**src/rtl/pattern_pkg.sv**
```systemverilog
// Shared types and pattern constants for the 4-phase symmetric pattern sequencer.
package pattern_pkg;

    typedef enum logic [1:0] {
        IDLE  = 2'd0,
        RUN   = 2'd1,
        PAUSE = 2'd2
    } state_e;

    localparam logic [7:0] PAT0 = 8'h81;
    localparam logic [7:0] PAT1 = 8'h42;
    localparam logic [7:0] PAT2 = 8'h24;
    localparam logic [7:0] PAT3 = 8'h18;

    function automatic logic [7:0] phase_to_pattern(input logic [1:0] ph);
        logic [7:0] pat;
        case (ph)
            2'd0:    pat = PAT0;
            2'd1:    pat = PAT1;
            2'd2:    pat = PAT2;
            default: pat = PAT3;
        endcase
        return pat;
    endfunction

endpackage

```
**src/rtl/pattern_dwell_timer.sv**
```systemverilog
// Per-phase dwell down-counter: reloads on load, counts down on en, flags zero.
module pattern_dwell_timer #(
    parameter int DWELL_W = 8
) (
    input  logic               clk,
    input  logic               clear_n,
    input  logic               load,
    input  logic               en,
    input  logic [DWELL_W-1:0] load_val,
    output logic               zero
);

    logic [DWELL_W-1:0] cnt_q;
    logic [DWELL_W-1:0] cnt_d;

    always_comb begin
        cnt_d = cnt_q;
        if (load) begin
            cnt_d = load_val;
        end else if (en && (cnt_q != '0)) begin
            cnt_d = cnt_q - 1'b1;
        end
    end

    always_ff @(posedge clk or negedge clear_n) begin
        if (!clear_n) begin
            cnt_q <= '0;
        end else begin
            cnt_q <= cnt_d;
        end
    end

    assign zero = (cnt_q == '0);

endmodule

```
**src/rtl/pattern_step_controller.sv**
```systemverilog
// Run/pause/step sequencer with dwell timing and phase preload for the 4-phase pattern generator.
module pattern_step_controller
    import pattern_pkg::*;
#(
    parameter int DWELL_W = 8
) (
    input  logic               clk,
    input  logic               clear_n,
    input  logic               start,
    input  logic               stop,
    input  logic               step,
    input  logic               dir,
    input  logic [DWELL_W-1:0] dwell,
    input  logic               cfg_valid,
    input  logic [1:0]         cfg_phase,
    output logic               cfg_ready,
    output logic               busy,
    output logic [1:0]         phase,
    output logic [7:0]         pattern,
    output logic               phase_adv,
    output logic               wrap
);

    state_e     state_q, state_d;
    logic [1:0] phase_q, phase_d;
    logic       adv_q, adv_d;
    logic       wrap_q, wrap_d;
    logic       tmr_load, tmr_en, tmr_zero;
    logic [1:0] next_phase;
    logic       next_wraps;

    pattern_dwell_timer #(.DWELL_W(DWELL_W)) u_timer (
        .clk      (clk),
        .clear_n  (clear_n),
        .load     (tmr_load),
        .en       (tmr_en),
        .load_val (dwell),
        .zero     (tmr_zero)
    );

    // Phase arithmetic is modulo 4, so the 2-bit add/subtract wraps naturally.
    assign next_phase = dir ? (phase_q - 2'd1) : (phase_q + 2'd1);
    assign next_wraps = dir ? (phase_q == 2'd0) : (phase_q == 2'd3);

    always_comb begin
        state_d  = state_q;
        phase_d  = phase_q;
        adv_d    = 1'b0;
        wrap_d   = 1'b0;
        tmr_load = 1'b0;
        tmr_en   = 1'b0;
        case (state_q)
            IDLE: begin
                if (cfg_valid) begin
                    phase_d = cfg_phase;
                end else if (start && !stop) begin
                    state_d  = RUN;
                    tmr_load = 1'b1;
                end
            end
            RUN: begin
                if (stop) begin
                    state_d = PAUSE;
                end else if (tmr_zero) begin
                    phase_d  = next_phase;
                    adv_d    = 1'b1;
                    wrap_d   = next_wraps;
                    tmr_load = 1'b1;
                end else begin
                    tmr_en = 1'b1;
                end
            end
            PAUSE: begin
                if (stop) begin
                    state_d = IDLE;
                    phase_d = 2'd0;
                end else if (cfg_valid) begin
                    phase_d = cfg_phase;
                end else if (start) begin
                    state_d  = RUN;
                    tmr_load = 1'b1;
                end else if (step) begin
                    phase_d = next_phase;
                    adv_d   = 1'b1;
                    wrap_d  = next_wraps;
                end
            end
            default: begin
                state_d = IDLE;
            end
        endcase
    end

    always_ff @(posedge clk or negedge clear_n) begin
        if (!clear_n) begin
            state_q <= IDLE;
            phase_q <= 2'd0;
            adv_q   <= 1'b0;
            wrap_q  <= 1'b0;
        end else begin
            state_q <= state_d;
            phase_q <= phase_d;
            adv_q   <= adv_d;
            wrap_q  <= wrap_d;
        end
    end

    assign busy      = (state_q == RUN);
    assign cfg_ready = (state_q == IDLE) || (state_q == PAUSE);
    assign phase     = phase_q;
    assign pattern   = phase_to_pattern(phase_q);
    assign phase_adv = adv_q;
    assign wrap      = wrap_q;

endmodule

```
**config.mk**
```make
export PLATFORM = asap7
export DESIGN_NAME = pattern_step_controller
export DESIGN_NICKNAME = d
export VERILOG_FILES = /design/src/rtl/pattern_pkg.sv /design/src/rtl/pattern_dwell_timer.sv /design/src/rtl/pattern_step_controller.sv
export SDC_FILE = /design/constraint.sdc
export NUM_CORES = 1
export LEC_CHECK = 0
export BUFFER_PORTS_ARGS = -buffer_cell BUFx4_ASAP7_75t_R
export CORE_ASPECT_RATIO = 0.6
export CORE_MARGIN = 1.5
export CORE_UTILIZATION = 30
export CORNER = BC
export DETAILED_ROUTE_END_ITERATION = 8
export PLACE_DENSITY = 0.54
export SLEW_MARGIN = 40
export SYNTH_ARGS = -nofsm -noshare
export SYNTH_HDL_FRONTEND = slang
export SYNTH_SLANG_ARGS = --single-unit
export TNS_END_PERCENT = 5
```
**constraint.sdc**
```tcl
# times in ps, capacitances in fF
create_clock -name clk -period 360 [get_ports clk]
set_clock_uncertainty 5 [all_clocks]
set_input_delay 18 -clock clk [delete_from_list [all_inputs] [get_ports clk]]
set_output_delay 18 -clock clk [all_outputs]
set_load 5 [all_outputs]
```
==> results of run 1 <==
[worst min path at each step]
stage | start | end | slack, ps | cells after the start
floorplan | clear_n | phase[0] | -4 | 0
global placement | clear_n | u_timer.cnt_q[3] | 22 | 1
detailed placement | clear_n | u_timer.cnt_q[3] | 23 | 1
CTS | stop | state_q[1] | 3 | 2
global route | stop | state_q[1] | 3 | 2
finish | stop | state_q[1] | 4 | 2
[worst reg2reg max path: stages (launching register included)]
cell         delay (ps)
DFFASRHQNx1          69
INVx4                17
AND5x2               31
AO21x1               39
AND3x1               26
OR4x1                13
[cell usage in the layout, fill, tap and decap left out, drive strengths merged, types with 5 or more instances in the layout]
cell       count
DFFASRHQN     14
AO21           9
AND2          10
NOR2           9
INV           13
AND4           5
AND3          13
OR3            9
TIEHI         14
BUF           37
[cells by family after synthesis]
family / after synthesis / share of synthesized area, %
AOI/OAI and AO/OA: 27 / 19.3
xor gates and xnor gates: 2 / 2.11
buffers and inverters: 22 / 10.5
DFF: 14 / 33.4
other: 1 / 0.275
and+or+nand+nor: 56 / 34.4
[metal layers]
metal / GRT usage [%] / share of wire (%) / vias to the layer above
M1: - / - / 495
M2: 9.62 / 41 / 689
M4: 1.47 / 8.8 / 26
M7: 0 / 0 / -
M3: 7.02 / 44 / 88
M5: 1.53 / 5.1 / 0
M6: 0 / 0 / 0
[sequential cells by signal, indices dropped and copies added, names as in the netlist]
signal,flops
phase_adv,1
u_timer.cnt_q,8
phase,2
wrap,1
state_q,2
[power groups by stage]
stage | logic (W) | clock network (W) | registers (W)
CTS | 0.000106 | 0.0000445 | 0.0000757
global placement | 0.000105 | 0 | 0.0000769
floorplan | 0.0000838 | 0 | 0.0000716
global route | 0.000110 | 0.0000459 | 0.0000765
detailed placement | 0.000105 | 0 | 0.0000772
finish | 0.000105 | 0.0000439 | 0.0000758
[per-stage QoR]
step | hold slack [ps] | setup WS (ps) | cell area [µm²] | cells
2_1_floorplan | -3.90 | 157 | 16.4 | 135
3_3_place_gp | 22.3 | 150 | 19.7 | 196
3_5_place_dp | 22.5 | 152 | 19.7 | 196
4_1_cts | 3.14 | 150 | 20.3 | 203
5_1_grt | 2.89 | 145 | 20.3 | 203
6_report | 3.88 | 150 | 20.3 | 203
[layout make-up]
type	instances	area, µm²
clock buffers	4	0.394
well taps	40	1.17
multi-input cells	85	8.86
fillers	269	30.2
flip-flops and latches	14	5.31
inverters	13	0.656
tie cells	14	0.612
repair buffers	33	3.28
[what timing repair did]
| action | 4_1_cts | 5_1_grt |
|---|---|---|
| hold buffers | 3 | 0 |
| hold endpoints to repair | 15 | 0 |
| setup buffers | 0 | 0 |
| resized for setup | 0 | 0 |
==> flow_summary_export.csv, run 1 <==
group,metric,value,unit
route,drtPass1Iterations,3,
pwr,power_frac_clock,19.5,%
setup_path,rr_startpoint,"state_q[0]",
cts,htreeDepth,1,
flow_run,cap_viol_max_count,0,
setup_path,crit_family,"flip-flops",
setup_path,worstPathArrival,226,ps
placement,dpl.hpwl,278,µm
grt,grt_pass1_wl,562,µm
setup_path,reg2reg_slack,150,ps
pwr,p_leak,11.1,nW
grt,grt_usage,3.99,%
setup_path,crit_fanout,11,
route,wl_per_cell,1.73,µm
synth,netlist.area_leader.share,33.4,%
setup_path,crit_start,"state_q[0]",
pwr,seqPwrFrac,33.7,%
pwr,p_comb_share,46.8,%
route,m3_length,156,µm
cells_and_area,fin_util,40.2,%
synth,yosys.area.top_type,"DFFASRHQNx1",
cells_and_area,nNetsFinal,181,
route,wl_m2,145,µm
timing,final.min_clock_period,210,ps
synth,synth.yosys.seq_area_share,33.4,%
die,start_util,31.5,%
route,dr_total_vias,1298,
timing,setup_viol_count_final,0,
pwr,power.switching,0.0000891,W
outcome,status,"finished, final reports clean",
synth,syn_area,15.9,µm²
grt,grt_max_degree,19,
route,wl_m4,31,µm
worst_hold_path,hp-class,"primary input to flop",
timing,slew_headroom,78.8,%
setup_path,reg2reg_depth,5,
synth,yosysMostFrequentCell,"DFFASRHQNx1",
setup_path,crit_chain,"INVx4 -> AND5x2 -> AO21x1 -> AND3x1 -> OR4x1",
route,viasPerCell,6.39,
pwr,ir_drop,0.00263,V
route,wl,352,µm
setup_path,critPathLaunchType,"flop",
die,fp.coreArea,50.4,µm²
die,io_pins,31,
placement,gp_congestion,0.524,
pwr,p_total,0.000225,W
die,rows,20,
synth,synth-async-reset-ratio,100,%
pwr,swShare,39.6,%
placement,port_buffers,30,
cells_and_area,drive_gt1_share,38.0,%
synth,syn_area_per_cell,0.130,µm²
synth,synth_cells,122,
synth,synth_cell_types,38,
timing,rsz0062_at_grt,"no",
setup_path,regToRegEndpoint,"u_timer.cnt_q[4]",
route,drcViolationCount,0,
synth,synth_seq_cells,14,
synth,synth_area_leaders,"DFFASRHQNx1, AND3x1, AND2x2, AO21x1, NOR2x1",
setup_path,crit_path_end_kind,"flop",
cts,cts.clk_slew.worst_paths,19,ps
timing,finalMaxSlewViolations,0,
timing,min_period_over_period,58.5,%
die,fp.dieH,8.64,µm
timing,final_hold_viol_count,0,
setup_path,crit_cells,5,
setup_path,path_buf_inv,1,
setup_path,path_class,"flop to flop",
cts,cts_tree,"built",
cts,cts_sinks,14,
route,ant_nets,0,
cells_and_area,n_antenna_cell,0,
synth,yosysWarnings,1,
cts,cts_buffer_depth,2,
timing,worst_pin_slew,67.8,ps
setup_path,cpPeakStageDelay,69,ps
cts,cts-root-buf,"BUFx2",
pwr,power.internal,0.000136,W
synth,ys.flop_type,"DFFASRHQNx1",
synth,synthTopCellsByCount,"DFFASRHQNx1, AND3x1, INVx1",
grt,grt_pass1_vias,1191,
setup_path,cp.required,375,ps
die,dieArea,107,µm²
grt,grt-ovfl-total,0,
route,first_iter_violations,64,
setup_path,slowest_stage,"DFFASRHQNx1",
pwr,p_per_area,11100,nW/µm²
setup_path,crit_path_end,"u_timer.cnt_q[4]",
die,die_w,12.4,µm
cells_and_area,area_growth_syn_to_layout,27.7,%
timing,max_clock_freq,4.75,GHz
cts,insertion_delay,32,ps
cts,cts_buffers,3,
timing,tns,0,ps
No activity file was read; power rests on OpenSTA's default activity.
==> run 2, diff against run 1 <==
--- a/config.mk
+++ b/config.mk
@@ -5,13 +5,14 @@
 export SDC_FILE = /design/constraint.sdc
 export NUM_CORES = 1
 export LEC_CHECK = 0
+export ABC_AREA = 1
 export BUFFER_PORTS_ARGS = -buffer_cell BUFx4_ASAP7_75t_R
 export CORE_ASPECT_RATIO = 0.6
 export CORE_MARGIN = 1.5
 export CORE_UTILIZATION = 30
 export CORNER = BC
 export DETAILED_ROUTE_END_ITERATION = 8
-export PLACE_DENSITY = 0.54
+export PLACE_DENSITY = 0.56
 export SLEW_MARGIN = 40
 export SYNTH_ARGS = -nofsm -noshare
 export SYNTH_HDL_FRONTEND = slang
==> constraint.sdc (replaced) <==
# times in ps, capacitances in fF
create_clock -name clk -period 181 [get_ports clk]
set_clock_uncertainty 5 [all_clocks]
set_input_delay 9.05 -clock clk [delete_from_list [all_inputs] [get_ports clk]]
set_output_delay 9.05 -clock clk [all_outputs]
set_load 5 [all_outputs]
==> flow_summary_export.csv, run 2 <==
group,metric,value,unit
grt,grt_max_degree,15,
worst_hold_path,min_path_cells,4,
cells_and_area,n_antenna_cell,0,
placement,dpl.hpwl,290,µm
setup_path,reg2reg_slack,3,ps
synth,synth_cell_types,25,
route,dr_total_vias,1305,
timing,setup_viol_count_final,0,
setup_path,crit_fanout,4,
setup_path,crit_path_end_kind,"flop",
synth,ys.flop_type,"DFFASRHQNx1",
cts,cts_buffers,3,
route,ant_nets,0,
timing,final.min_clock_period,178,ps
route,wl_per_cell,1.37,µm
grt,grt-ovfl-total,0,
cells_and_area,register_area,5.31,µm²
setup_path,cp.required,194,ps
worst_hold_path,hp-class,"primary input to flop",
cts,insertion_delay,31,ps
cells_and_area,layout_common_cells,"BUFx4, BUFx3, INVx1",
cts,cts.clk_slew.worst_paths,19,ps
setup_path,reg2reg_depth,8,
placement,port_buffers,30,
pwr,ir_drop,0.00835,V
synth,netlist.area_leader.share,31.2,%
route,first_iter_violations,11,
setup_path,worstPathArrival,191,ps
synth,yosysWarnings,1,
synth,synth_cells,131,
setup_path,rr_startpoint,"state_q[0]",
route,wl,338,µm
grt,grt_pass1_vias,1340,
timing,max_clock_freq,5.62,GHz
die,dieArea,112,µm²
synth,synth.yosys.seq_area_share,31.2,%
placement,placed_cell_area,23.1,µm²
timing,worst_pin_slew,47.9,ps
timing,slew_headroom,85.0,%
cts,htreeDepth,1,
outcome,status,"finished, final reports clean",
cts,cts_buffer_depth,2,
cells_and_area,area_growth_syn_to_layout,45.8,%
die,start_util,31.1,%
synth,synth_area_leaders,"DFFASRHQNx1, OAI21x1, NAND2x1, AOI21x1, NOR2x1",
grt,grt_usage,4.05,%
cells_and_area,final_area,24.8,µm²
cts,cts-root-buf,"BUFx2",
timing,hold_ws,1.04,ps
synth,yosys.area.top_type,"DFFASRHQNx1",
timing,final_hold_viol_count,0,
setup_path,crit_path_end,"u_timer.cnt_q[3]",
synth,syn_area,17.0,µm²
synth,yosysMostFrequentCell,"INVx1",
route,drtPass1Iterations,2,
cells_and_area,fillers,288,
cells_and_area,nNetsFinal,223,
pwr,p_leak,14.7,nW
cells_and_area,largest_reg_flops,8,
die,io_pins,31,
timing,tns,0,ps
cells_and_area,drive_gt1_share,47.3,%
timing,finalMaxSlewViolations,0,
setup_path,critPathLaunchType,"flop",
pwr,p_per_area,33800,nW/µm²
synth,synth_seq_cells,14,
timing,rsz0062_at_grt,"yes",
synth,syn_area_per_cell,0.130,µm²
die,die_w,12.7,µm
die,fp.dieH,8.84,µm
cells_and_area,multi_input_area,10.0,µm²
synth,synthTopCellsByCount,"INVx1, OAI21x1, NAND2x1",
synth,synth-async-reset-ratio,100,%
pwr,p_total,0.000840,W
setup_path,regToRegEndpoint,"u_timer.cnt_q[3]",
setup_path,crit_start,"state_q[0]",
die,rows,21,
route,drcViolationCount,0,
setup_path,path_class,"flop to flop",
cells_and_area,layout_commonest_cell,"BUFx4",
grt,grt_pass1_wl,598,µm
flow_run,cap_viol_max_count,0,
cts,cts_tree,"built",
cells_and_area,final_cells,247,
placement,gp_congestion,0.511,
placement,dpl.cell_count,226,
die,fp.coreArea,54.8,µm²
cells_and_area,regMostFlops,"u_timer.cnt_q",
timing,min_period_over_period,98.4,%
cts,cts_sinks,14,
route,viasPerCell,5.28,
run 2: worst min path at each step:
stage                     slack [ps]                to          from
final                              1  u_timer.cnt_q[0]      dwell[0]
after global routing             0.1          phase[0]  cfg_phase[0]
after CTS                        0.3          phase[0]  cfg_phase[0]
after detailed placement          14  u_timer.cnt_q[4]       clear_n
after global placement            13  u_timer.cnt_q[4]       clear_n
after floorplan                  -13          phase[0]       clear_n
run 2: what timing repair did:
item,CTS,global route
hold buffers,13,0
gates resized for setup,0,2
setup buffers,2,2
endpoints found under the setup margin,3,4
hold endpoints to repair,25,0
pin swaps,0,4
run 2: layout make-up:
type,count,area share [%]
repair buffers,66,25.1
inverters,20,4.17
tie cells,14,2.47
flip-flops and latches,14,21.4
multi-input cells,87,40.4
well taps,42,4.93
clock buffers,4,1.59
run 2: worst max-delay path, stage by stage, from the launching register on:
cell and delay, ps:
DFFASRHQNx1 49, BUFx3 20, NOR3x2 12, INVx3 8
OAI21x1 15, BUFx6f 18, BUFx4f 15, NOR3x1 9
OAI21x1 11
run 2: through the flow:
step                      util (%)  setup WS, ps
final                         45.3          2.97
after global placement        42.1          1.87
after CTS                     44.9          3.63
after floorplan                  -         -10.7
after global routing          45.3        -0.743
after detailed placement      42.1        -0.959
run 2: kinds of logic (layout without fill, tap and decap cells):
logic type	Yosys count	count (layout)	share of synthesized area (%)
buf+inv	29	90	11.2
flops	14	14	31.2
compound gates	33	33	22.3
other cells	1	14	0.257
xor+xnor	6	6	5.65
simple gates	48	48	29.5
run 2: power breakdown:
part	internal (W)	leakage (nW)	switching (W)
Clock	0.0000471	0.283	0.0000392
Sequential	0.000152	1.58	0.0000304
Combinational	0.000282	12.9	0.000289
Total	0.000482	14.7	0.000358
run 2: routing by layer:
layer / up-vias / global-route usage, % / wire length, µm
M7: - / 0 / 0
M6: 0 / 0 / 0
M5: 0 / 1.12 / 20
M4: 26 / 1.65 / 19
M3: 54 / 8.17 / 163
M2: 688 / 8.73 / 134
M1: 537 / - / -
==> run 3, diff against run 2 <==
--- a/config.mk
+++ b/config.mk
@@ -5,7 +5,6 @@
 export SDC_FILE = /design/constraint.sdc
 export NUM_CORES = 1
 export LEC_CHECK = 0
-export ABC_AREA = 1
 export BUFFER_PORTS_ARGS = -buffer_cell BUFx4_ASAP7_75t_R
 export CORE_ASPECT_RATIO = 0.6
 export CORE_MARGIN = 1.5
==> flow_summary_export.csv, run 3 (synthesized netlist as in run 1, its figures left out) <==
group,metric,value,unit
outcome,status,"finished, violations left",
outcome,violations,"setup timing",
cts,insertion_delay,32,ps
pwr,p_total,0.000479,W
cts,cts_sinks,14,
timing,finalMaxSlewViolations,0,
timing,tns,-20.0,ps
cells_and_area,area_growth_syn_to_layout,40.6,%
setup_path,crit_path_end_kind,"flop",
worst_hold_path,hp-class,"primary input to async pin",
cts,cts_buffers,3,
cts,cts.clk_slew.worst_paths,20,ps
grt,top_usage_layer,"M2",
route,drcViolationCount,0,
cells_and_area,drive_gt1_share,45.9,%
die,dieArea,107,µm²
cells_and_area,nNetsFinal,203,
timing,max_clock_freq,5.37,GHz
die,fp.coreArea,50.4,µm²
cts,cts_tree,"built",
cells_and_area,regMostFlops,"u_timer.cnt_q",
die,start_util,31.5,%
die,rows,20,
setup_path,critPathLaunchType,"flop",
setup_path,regToRegEndpoint,"u_timer.cnt_q[1]",
die,fp.dieH,8.64,µm
setup_path,reg2reg_slack,-5,ps
grt,grt_max_degree,15,
timing,min_period_over_period,103,%
route,dr_total_vias,1377,
cts,cts-root-buf,"BUFx2",
placement,gp_congestion,0.486,
route,wl_per_cell,1.57,µm
grt,grt_util_m4,2.00,%
placement,port_buffers,30,
route,viasPerCell,6.12,
pwr,p_leak,13.3,nW
timing,setup_viol_count_final,8,
timing,final.min_clock_period,186,ps
pwr,p_per_area,21500,nW/µm²
pwr,ir_drop,0.00656,V
cts,htreeDepth,1,
route,ant_nets,0,
grt,grt_usage,4.10,%
cells_and_area,fillers,258,
die,die_w,12.4,µm
setup_path,path_class,"flop to flop",
cells_and_area,layout_common_cells,"BUFx4, BUFx3, DFFASRHQNx1, TIEHIx1, AND3x1",
route,wl,353,µm
grt,use_m2,8.85,%
grt,grt_pass1_wl,580,µm
route,first_iter_violations,41,
route,drtPass1Iterations,2,
placement,dpl.hpwl,286,µm
timing,setup_slack,-5.10,ps
cells_and_area,n_antenna_cell,0,
setup_path,worstPathArrival,201,ps
cts,cts_buffer_depth,2,
timing,rsz0062_at_grt,"yes",
setup_path,crit_fanout,11,
cells_and_area,fin_util,44.2,%
timing,worst_pin_slew,46.7,ps
setup_path,rr_startpoint,"state_q[0]",
timing,hold_ws,1.43,ps
timing,final_hold_viol_count,0,
placement,dp_worst_setup_slack,-3.74,ps
timing,slew_headroom,85.4,%
cells_and_area,largest_reg_flops,8,
grt,grt-ovfl-total,0,
setup_path,cp.required,196,ps
grt,grt_pass1_vias,1277,
setup_path,reg2reg_depth,6,
die,io_pins,31,
cells_and_area,layout_commonest_cell,"BUFx4",
grt,grt_util_m3,7.79,%
flow_run,cap_viol_max_count,0,
[run 3: area by class of cell]
| cell class | count | area, µm² | area share [%] |
|---|---|---|---|
| well taps | 40 | 1.17 | 5.23 |
| multi-input cells | 85 | 8.88 | 39.8 |
| repair buffers | 55 | 5.31 | 23.8 |
| tie cells | 14 | 0.612 | 2.74 |
| inverters | 13 | 0.656 | 2.94 |
| clock buffers | 4 | 0.394 | 1.76 |
| flip-flops and latches | 14 | 5.31 | 23.8 |
[run 3: through the flow]
step / instances / instance area, µm²
after global routing: 225 / 22.3
after floorplan: 135 / 16.4
after detailed placement: 216 / 21.5
after global placement: 216 / 21.5
after CTS: 225 / 22.3
final: 225 / 22.3
[run 3: where the power goes]
part | switching, W | leakage, nW | internal [W]
combinational | 0.000127 | 11.4 | 0.000134
clock | 0.0000394 | 0.283 | 0.0000471
sequential | 0.0000150 | 1.62 | 0.000116
[run 3: timing repair]
item,CTS,global route
endpoints found under the setup margin,8,9
hold buffers,4,0
gates resized for setup,1,0
pin swaps,4,3
hold endpoints to repair,16,0
setup buffers,1,0
[run 3: critical path, stage by stage, from the launching register on]
cell and delay [ps]:
DFFASRHQNx1 59, INVx4 10, OR4x1 32, NAND2x2 14
BUFx6f 18, AND4x1 23, OR3x1 11
[run 3: worst max path at each step]
stage / startpoint / endpoint / cells past startpoint
3_5_place_dp: state_q[0] / u_timer.cnt_q[1] / 6
6_report: state_q[0] / u_timer.cnt_q[1] / 6
3_3_place_gp: state_q[0] / u_timer.cnt_q[1] / 6
4_1_cts: state_q[0] / u_timer.cnt_q[1] / 6
2_1_floorplan: state_q[0] / u_timer.cnt_q[5] / 7
5_1_grt: state_q[0] / u_timer.cnt_q[1] / 6
[run 3: routing by layer]
layer,vias to the layer above,wire (µm)
M5,0,19
M6,0,0
M7,-,0
M3,79,166
M1,539,-
M4,28,30
M2,731,136
